$ cat config.mk
export PLATFORM = asap7
export DESIGN_NAME = fifo_stream_reader
export DESIGN_NICKNAME = d
export VERILOG_FILES = /design/src/rtl/fifo_rd_pkg.sv /design/src/rtl/fifo_rd_stats.sv /design/src/rtl/fifo_stream_reader.sv
export SDC_FILE = /design/constraint.sdc
export NUM_CORES = 1
export LEC_CHECK = 0
export ABC_AREA = 1
export BUFFER_PORTS_ARGS = -buffer_cell BUFx2_ASAP7_75t_R
export CORE_ASPECT_RATIO = 1.5
export CORE_MARGIN = 2
export CORE_UTILIZATION = 55
export CORNER = WC
export CTS_CLUSTER_DIAMETER = 5
export CTS_CLUSTER_SIZE = 30
export DETAILED_ROUTE_END_ITERATION = 10
export PLACE_DENSITY = 0.79
export SLEW_MARGIN = 20
export SYNTH_ARGS = -nofsm -noshare
export SYNTH_HDL_FRONTEND = slang
export SYNTH_SLANG_ARGS = --single-unit
$ cat constraint.sdc
# times in ps, capacitances in fF
create_clock -name clk -period 586 [get_ports clk]
set_clock_uncertainty 20 [all_clocks]
set_input_delay 117.2 -clock clk [delete_from_list [all_inputs] [get_ports clk]]
set_output_delay 117.2 -clock clk [all_outputs]
set_load 1 [all_outputs]
$ cat src/rtl/fifo_rd_pkg.sv
// Shared types and constants for the FIFO read-side stream adapter.
package fifo_rd_pkg;

  typedef enum logic [1:0] {
    RD_EMPTY,
    RD_ONE,
    RD_TWO
  } rd_state_t;

  localparam int BUF_DEPTH = 2;
  localparam int STAT_W    = 16;

  // Number of words held in the skid buffer for a given state.
  function automatic logic [1:0] occ_of(input rd_state_t s);
    case (s)
      RD_ONE:  return 2'd1;
      RD_TWO:  return 2'd2;
      default: return 2'd0;
    endcase
  endfunction

endpackage

$ cat src/rtl/fifo_rd_stats.sv
// Saturating transfer and stall counters for fifo_stream_reader
// (present only when FIFO_RD_STATS_EN is defined).
module fifo_rd_stats
  import fifo_rd_pkg::*;
(
  input  logic              clk,
  input  logic              rst,
  input  logic              xfer,
  input  logic              stall,
  output logic [STAT_W-1:0] stat_words,
  output logic [STAT_W-1:0] stat_stalls
);

  // Counters stick at all-ones; flush deliberately does not clear them.
  always_ff @(posedge clk or posedge rst) begin
    if (rst) begin
      stat_words  <= '0;
      stat_stalls <= '0;
    end else begin
      if (xfer && (stat_words != '1))
        stat_words <= stat_words + STAT_W'(1);
      if (stall && (stat_stalls != '1))
        stat_stalls <= stat_stalls + STAT_W'(1);
    end
  end

endmodule

$ cat src/rtl/fifo_stream_reader.sv
// Pops a registered-output sync FIFO and re-presents its words on a valid/ready
// stream through a 2-entry skid buffer. Optional counters: FIFO_RD_STATS_EN.
module fifo_stream_reader
  import fifo_rd_pkg::*;
#(
  parameter int WIDTH = 8
) (
  input  logic             clk,
  input  logic             rst,
  input  logic             flush,
  input  logic             fifo_empty,
  output logic             fifo_pop,
  input  logic [WIDTH-1:0] fifo_rd_data,
  output logic             out_valid,
  input  logic             out_ready,
  output logic [WIDTH-1:0] out_data
`ifdef FIFO_RD_STATS_EN
  ,
  output logic [STAT_W-1:0] stat_words,
  output logic [STAT_W-1:0] stat_stalls
`endif
);

  rd_state_t        state, state_n;
  logic [WIDTH-1:0] head, head_n;
  logic [WIDTH-1:0] tail, tail_n;
  logic             inflight;
  logic             xfer;
  logic             cap;
  logic [2:0]       pending;

  assign out_valid = (state != RD_EMPTY);
  assign out_data  = head;
  assign xfer      = out_valid && out_ready;
  assign cap       = inflight && !flush;

  // Words that will occupy the buffer after this cycle if nothing new is popped.
  // The out_ready -> fifo_pop path is what sustains one word per cycle.
  assign pending  = 3'(occ_of(state)) + 3'(inflight) - 3'(xfer);
  assign fifo_pop = !rst && !fifo_empty && !flush && (pending < 3'(BUF_DEPTH));

  // NOTE: sequential state uses non-blocking assignments so every register
  // samples the pre-edge values of the others.
  // NOTE: head/tail are reset too, because head drives out_data directly and
  // must read as zero out of reset.
  always_ff @(posedge clk or posedge rst) begin
    if (rst) begin
      state    <= RD_EMPTY;
      head     <= '0;
      tail     <= '0;
      inflight <= 1'b0;
    end else begin
      state    <= state_n;
      head     <= head_n;
      tail     <= tail_n;
      inflight <= fifo_pop;
    end
  end

  // NOTE: every output of this block is given a default first, so no path
  // leaves a signal unassigned and no latch is inferred.
  always_comb begin
    state_n = state;
    head_n  = head;
    tail_n  = tail;
    if (flush) begin
      state_n = RD_EMPTY;
    end else begin
      case (state)
        RD_EMPTY: begin
          if (cap) begin
            state_n = RD_ONE;
            head_n  = fifo_rd_data;
          end
        end
        RD_ONE: begin
          if (cap && !xfer) begin
            state_n = RD_TWO;
            tail_n  = fifo_rd_data;
          end else if (cap && xfer) begin
            head_n = fifo_rd_data;
          end else if (xfer) begin
            state_n = RD_EMPTY;
          end
        end
        RD_TWO: begin
          // A capture without a transfer cannot happen here: the pop rule
          // withholds the pop that would have produced it.
          if (xfer) begin
            head_n = tail;
            if (cap) tail_n = fifo_rd_data;
            else     state_n = RD_ONE;
          end
        end
        default: state_n = RD_EMPTY;
      endcase
    end
  end

`ifdef FIFO_RD_STATS_EN
  logic stall;
  assign stall = out_valid && !out_ready;

  fifo_rd_stats u_stats (
    .clk         (clk),
    .rst         (rst),
    .xfer        (xfer),
    .stall       (stall),
    .stat_words  (stat_words),
    .stat_stalls (stat_stalls)
  );
`endif

endmodule
# --- Yosys cells after proc, flatten, opt, wreduce, memory -nomap -nowiden ---
# Cells that the tools add are included.
op_classes:
  n_addsub: 2
  magnitude_cmp: 1
  n_eq_ne: 13
  n_mux: 17
  bitwise_logic: 1
  n_reduce_logical: 18
op_table:
  columns: ["operator", "n"]
  rows:
  - ["$mux 8", 6]
  - ["$pmux 8 s3", 1]
  - ["$pmux 8 s2", 1]
  - ["$mux 2", 7]
  - ["$ne 2x2->1 const B", 6]
  - ["$reduce_and 5->1", 2]
  - ["$ne 3x3->1 const B", 3]
  - ["$ne 4x4->1 const B", 2]
  - ["$logic_and 1x1->1", 7]
  - ["$pmux 2 s3", 1]
  - ["$reduce_and 6->1", 1]
  - ["$logic_not 1->1", 4]
  - ["$pmux 2 s2", 1]
  - ["$reduce_bool 2->1", 2]
  - ["$add 2x1->3", 1]
  - ["$lt 3x2->1 const B", 1]
  - ["$reduce_bool 3->1", 1]
  - ["$sub 3x1->3", 1]
  - ["$eq 2x1->1 const B", 1]
  - ["$eq 2x2->1 const B", 1]
  - ["$logic_not 2->1", 1]
  - ["$not 1->1", 1]
word_totals:
  ff_bits: 19
  input_bits: 13
  out_inout_bits: 10
  elab_cells: 56

# --- Longest topological paths before layout ---
# Gate-level depths: netlist of run 1.
logic_depth:
  ltp_word: 7
  ltp_mapped: 9
  depth_no_buf: 7

# --- Least setup slack after synthesis of run 1 ---
# No wires, ideal clock.
synth_path:
  path_kind: "input-to-reg"
  start: "in out_ready"
  end: "reg tail[0]"
  setup_time_ps: 36.6
  arrival_ps: 375.1
  required_time_ps: 529.4
  slack_ps: 154.3
  cell_stages: 8
  n_path_buf: 3
  path_cell_list: "BUFx3 > INVx1 > NAND2x1 > AO21x1 > BUFx3 > OR2x2 > BUFx4f > OAI21x1"
synth_via:
  elab_chain_cells: 5
  word_cells_on_any_way: 6
  classes_between: "2 x eq/ne; 4 x reduce/logical"
synth_lines:
  columns: ["item", "line", "rtl"]
  rows:
  - ["from (decl)", "fifo_stream_reader.sv:15", "input logic out_ready,"]
  - ["$logic_and 1x1->1 (*)", "fifo_stream_reader.sv:34", "assign xfer = out_valid && out_ready;"]
  - ["$logic_not 1->1", "fifo_stream_reader.sv:77", "if (cap && !xfer) begin"]
  - ["$logic_and 1x1->1", "fifo_stream_reader.sv:77", null]
  - ["$ne 2x2->1 (no line)", null, null]
  - ["$reduce_and 5->1 (no line) (*)", null, null]
  - ["to (signal assigned)", "fifo_stream_reader.sv:55", "tail <= tail_n;"]
  - ["to (decl)", "fifo_stream_reader.sv:26", "logic [WIDTH-1:0] tail, tail_n;"]
# Mark *: on every way between the ends. The rest lies on a longest branch, timed or not.
# A chain may end at the register's enable or synchronous reset.

# --- Final worst setup path of run 1 ---
layout_path:
  start: "reg state[1]"
  end: "out fifo_pop"
layout_via:
  elab_chain_cells: 6
  word_cells_on_any_way: 9
  classes_between: "2 x add/sub; 1 x order compare; 2 x eq/ne; 1 x mux; 3 x reduce/logical"
layout_lines:
  columns: ["item", "line", "rtl"]
  rows:
  - ["from (decl)", "fifo_stream_reader.sv:24", "rd_state_t state, state_n;"]
  - ["from (signal assigned)", "fifo_stream_reader.sv:53", "state <= state_n;"]
  - ["$eq 2x2->1 / $eq 2x1->1 (equally long branches)", "fifo_rd_pkg.sv:15", "case (s)"]
  - ["$pmux 2 s2", "fifo_rd_pkg.sv:15", null]
  - ["$add 2x1->3", "fifo_stream_reader.sv:39", "assign pending = 3'(occ_of(state)) + 3'(inflight) - 3'(xfer);"]
  - ["$sub 3x1->3 (*)", "fifo_stream_reader.sv:39", null]
  - ["$lt 3x2->1 (*)", "fifo_stream_reader.sv:40", "assign fifo_pop = !rst && !fifo_empty && !flush && (pending < 3'(BUF_DEPTH));"]
  - ["$logic_and 1x1->1 (*)", "fifo_stream_reader.sv:40", null]
  - ["to (decl)", "fifo_stream_reader.sv:12", "output logic fifo_pop,"]
# Marks and branches as above.

==> results.yml, run 1 <==
worst_setup_path:
  startpoint: "state[1]"
  timing.rr.start: "state[1]"
  crit_end: "fifo_pop"
  rrSetupSlack_ps: 93
  r2r-end: "tail[4]"
  cp.required_ps: 449
  cp_max_fo: 7
  r2r_cells: 6
  worstSetupEndpointType: "primary output"
  critPathKind: "reg2out"
  start_kind: "flip-flop"
  cp_data_arrival_time_ps: 412
sta:
  slew_viol_final: 0
  slew_headroom_pct: 48.2
  hold_ws_ps: 37.2
  fin_crit_sh_pct: 93.8
  finalSetupViolations: 0
  period_needed_ps: 549
  fmax_mhz: 1820
  setup_tns_ps: 0
  rsz0062_at_grt: "no"
  hold_viol_final: 0
  tightest_slew_ps: 166
synthesis:
  synth_area_per_cell_um2: 0.132
  syn_inst: 141
  synthesis.area_um2: 18.7
  synthTopCellsByCount: "37 x OAI21x1, 30 x INVx1, 19 x DFFASRHQNx1, 11 x NOR2x1, 10 x AO21x1"
  yosysTopAreaCell: "DFFASRHQNx1"
  ys_ff_latch: 19
  ys.flop_type: "DFFASRHQNx1"
  synth_most_common_cell: "OAI21x1"
  async_flop_share_pct: 100
  synth-seq-area-share_pct: 38.6
  synth.distinct_cells: 24
  synth_area_leaders: "DFFASRHQNx1 39%, OAI21x1 23%, INVx1 7.0%"
  synth_top_area_share_pct: 38.6
  ys_warn_count: 1
grt:
  grt_max_degree: 20
  grt_pass1_vias: 1177
  overflow: 0
  grt_first_pass_wirelength_um: 523
  track_usage_pct: 4.06
floorplanning:
  start_util_pct: 58.9
  die_area_um2: 97.5
  die_w_um: 8.76
  rows: 25
  coreArea_um2: 31.7
  die_y_um: 11.1
  io_pins: 23
clocking:
  postCtsHoldBufs: 0
  insertion_delay_ps: 65
  cts_post_setup_buffers_inserted: 0
  cts_htree_levels: 1
  clk_pin_slew_worst_paths_ps: 48
  root_buffer: "BUFx2"
  clock_sinks: 19
  numCtsBuffers: 3
  cts_tree: "done"
  ctsLongestPathBuffers: 2
  ctsResizeCount: 0
detailed_routing:
  drcViolationCount: 0
  wl_um: 302
  vias: 1187
  wire_per_inst_um: 1.31
  vias_per_cell: 5.16
  ant_nets: 0
  drtPass1Iterations: 2
  drt_iter0_markers: 27
placed_design:
  io_buffers: 22
  dp_hpwl_um: 278
  gp_congestion: 0.528
run_status:
  status: "finished, final reports clean"
power:
  powerDensity_mw_per_mm2: 5290
  leakage_uw: 0.199
  ir_drop_uv: 2430
worst_hold_path:
  hp-class: "in2async"
finish:
  diodes: 0
  area_delta_synth_final_pct: 18.6
  nNetsFinal: 194
  drive_above_1_share_pct: 22.2
flow_run:
  maxCapViolCount: 0
## worst min path at each step
stage,start,endpoint,slack (ps),cells after the start
after floorplan,tail[0],tail[0],75,3
after global placement,out_data[5],out_data[5],75,3
after detailed placement,out_data[1],out_data[1],77,3
after CTS,fifo_rd_data[0],tail[0],53,3
after global routing,rst,inflight,33,2
final,rst,inflight,37,2
## kinds of logic after synthesis
group,after synthesis,synth area share [%]
other,1,0.234
buffers and inverters,40,13.5
AO/OA/AOI/OAI,52,31.0
flip-flops,19,38.6
AND/OR/NAND/NOR,29,16.7
## per-layer routing
| metal | wire (um) | part of all wire, % | GRT usage, % |
|---|---|---|---|
| M5 | 11 | 3.6 | 1.13 |
| M4 | 23 | 7.6 | 1.58 |
| M3 | 170 | 56 | 9.76 |
| M6 | 0 | 0 | 0 |
| M7 | 0 | 0 | 0 |
| M2 | 97 | 32 | 6.92 |
## worst max-delay path: stages (launching register included)
cell,delay (ps)
DFFASRHQNx1,161
INVx4,35
NOR2x2,29
NAND2x1,41
OAI21x1,22
AOI21x1,24
BUFx2,33
## placed cells by master (no fill, tap or decap)
cell	instances
DFFASRHQNx1	19
BUFx4f	1
NAND3x1	1
NAND2x1	6
BUFx2	27
NOR2x2	2
NOR2x1	11
OR3x1	2
TIEHIx1	19
OR2x2	2
OAI22x1	1
AND4x1	1
INVx6	1
AO21x1	10
NOR3x2	1
INVx1	30
OAI21x1	37
OA21x2	1
NAND2x2	3
AOI21x1	3
BUFx6f	1
INVx4	1
## stage by stage
stage	util, %	instance area (um2)	std cells	power, uW	worst slack [ps]
floorplan	-	19.5	159	95.1	154
global placement	68.1	21.6	224	104	106
detailed placement	68.1	21.6	224	105	99.5
CTS	69.0	21.9	228	118	34.7
global route	69.8	22.1	230	123	20.9
finish	69.8	22.1	230	117	36.5
## flip-flops by register name, summed over array words and instances (netlist names)
| name | cells |
|---|---|
| state | 2 |
| tail | 8 |
| out_data | 8 |
| inflight | 1 |
## report_power, final
| group | switching (uW) | total (uW) | internal (uW) | leakage, uW |
|---|---|---|---|---|
| combinational | 34.0 | 55.9 | 21.7 | 0.154 |
| sequential | 5.07 | 47.1 | 42.0 | 0.0414 |
| clock | 8.68 | 14.1 | 5.42 | 0.00377 |
## final cells by class
class / count / area, um2
fill: 206 / 9.56
multi-input combinational: 81 / 8.91
sequential: 19 / 7.20
timing repair buffer: 25 / 1.94
inverter: 32 / 1.52
tap: 50 / 1.46
tie: 19 / 0.831
clock buffer: 4 / 0.292
Power figures use the tool's default switching activity.
==> run 2, diff against run 1 <==
CAP_MARGIN = 25   (was not set)
CELL_PAD_IN_SITES_DETAIL_PLACEMENT = 0   (was not set)
CELL_PAD_IN_SITES_GLOBAL_PLACEMENT = 2   (was not set)
CORE_UTILIZATION = 37   (was 55)
PLACE_DENSITY = not set   (was 0.79)
PLACE_DENSITY_LB_ADDON = 0.1   (was not set)
==> results.yml, run 2 (synthesis gave the netlist of run 1 again) <==
sta:
  slew_headroom_pct: 47.3
  postLayoutSetupSlackWorst_ps: 31.8
  slew_viol_final: 0
  fin_crit_sh_pct: 94.6
  tightest_slew_ps: 168
  fmax_mhz: 1800
  hold_viol_final: 0
  finalSetupViolations: 0
  rsz0062_at_grt: "no"
  period_needed_ps: 554
  setup_tns_ps: 0
worst_setup_path:
  worstSetupEndpointType: "primary output"
  cp.buffers_inverters: 2
  cp_data_arrival_time_ps: 417
  critPathKind: "reg2out"
  cp_max_fo: 7
  crit_family: "flip-flops"
  cp.required_ps: 449
  start_kind: "flip-flop"
  cpMaxStageDelayCell: "DFFASRHQNx1"
  path_cells: "INVx4 > NOR2x2 > NAND2x1 > OAI21x1 > AOI21x1 > BUFx2"
  critical-path-max-stage-delay_ps: 163
detailed_routing:
  vias_per_cell: 4.91
  wl_um: 349
  drtPass1Iterations: 2
  drcViolationCount: 0
  ant_nets: 0
  wire_per_inst_um: 1.44
  drt_iter0_markers: 12
  vias: 1189
clocking:
  ctsLongestPathBuffers: 2
  numCtsBuffers: 3
  root_buffer: "BUFx2"
  postCtsHoldBufs: 0
  clock_sinks: 19
  insertion_delay_ps: 68
  cts_post_setup_buffers_inserted: 0
  ctsResizeCount: 0
  cts_htree_levels: 1
  cts_tree: "done"
  clk_pin_slew_worst_paths_ps: 50
grt:
  overflow: 0
  grt_first_pass_wirelength_um: 588
  grt_max_degree: 19
  track_usage_pct: 3.63
  grt_pass1_vias: 1215
floorplanning:
  die_area_um2: 124
  die_y_um: 12.7
  die_w_um: 9.80
  io_pins: 23
  start_util_pct: 39.0
  rows: 31
  coreArea_um2: 47.9
finish:
  final_common_cell: "OAI21x1"
  mostFrequentLayoutCells: "37 x OAI21x1, 30 x INVx1, 27 x BUFx2"
  utilization_pct: 47.0
  diodes: 0
  drive_above_1_share_pct: 22.2
  nNetsFinal: 194
  area_delta_synth_final_pct: 20.5
  multi_input_area_um2: 8.91
  nFillCells: 284
  seq_area_um2: 7.20
worst_hold_path:
  hp-class: "in2async"
placed_design:
  io_buffers: 22
  dp_hpwl_um: 307
  gp_congestion: 0.506
  dp_slack_ps: 95.8
power:
  ir_drop_uv: 2060
  powerDensity_mw_per_mm2: 5230
  leakage_uw: 0.199
  p_total_uw: 118
flow_run:
  maxCapViolCount: 0
run_status:
  status: "finished, final reports clean"
-- run 2: path summary, 6_finish.rpt --
| kind | depth (start not counted) | startpoint | end | slack, ps |
|---|---|---|---|---|
| worst min-delay path | 2 | rst | inflight | 39 |
| worst max-delay path | 6 | state[1] | fifo_pop | 32 |
| worst min register to register | 3 | out_data[5] | out_data[5] | 74 |
| max in group asynchronous | 3 | rst | out_data[5] | 421 |
| worst max register to register | 6 | state[1] | tail[7] | 93 |
| min in group clk | 3 | fifo_rd_data[3] | tail[3] | 50 |
-- run 2: per-stage QoR --
stage                     cells  hold WS, ps  area [um2]
after detailed placement    238         76.3        22.2
after global placement      236         75.0        21.9
final                       242         38.7        22.5
after floorplan             159         75.4        19.5
after global routing        242         35.0        22.5
after CTS                   242         36.8        22.5
-- run 2: cell type report --
type	count	area share [%]
Multi-Input combinational cell	81	39.6
Sequential cell	19	32.0
Timing Repair Buffer	25	8.62
Tap cell	62	8.04
Inverter	32	6.74
Tie cell	19	3.69
Clock buffer	4	1.30
-- run 2: power breakdown --
part,internal (uW),switching [uW]
Clock,5.42,9.22
Sequential,42.0,5.00
Combinational,21.7,34.2
-- run 2: per-layer routing --
layer  vias to the layer above  track usage [%]  part of all wire, %  wire, um
M1                         498                -                    -         -
M2                         645             6.96                   36       126
M3                          35             7.77                   53       185
M4                          11             1.47                  6.3        22
M5                           0             1.35                  4.3        15
M6                           0                0                    0         0
M7                           -                0                    0         0
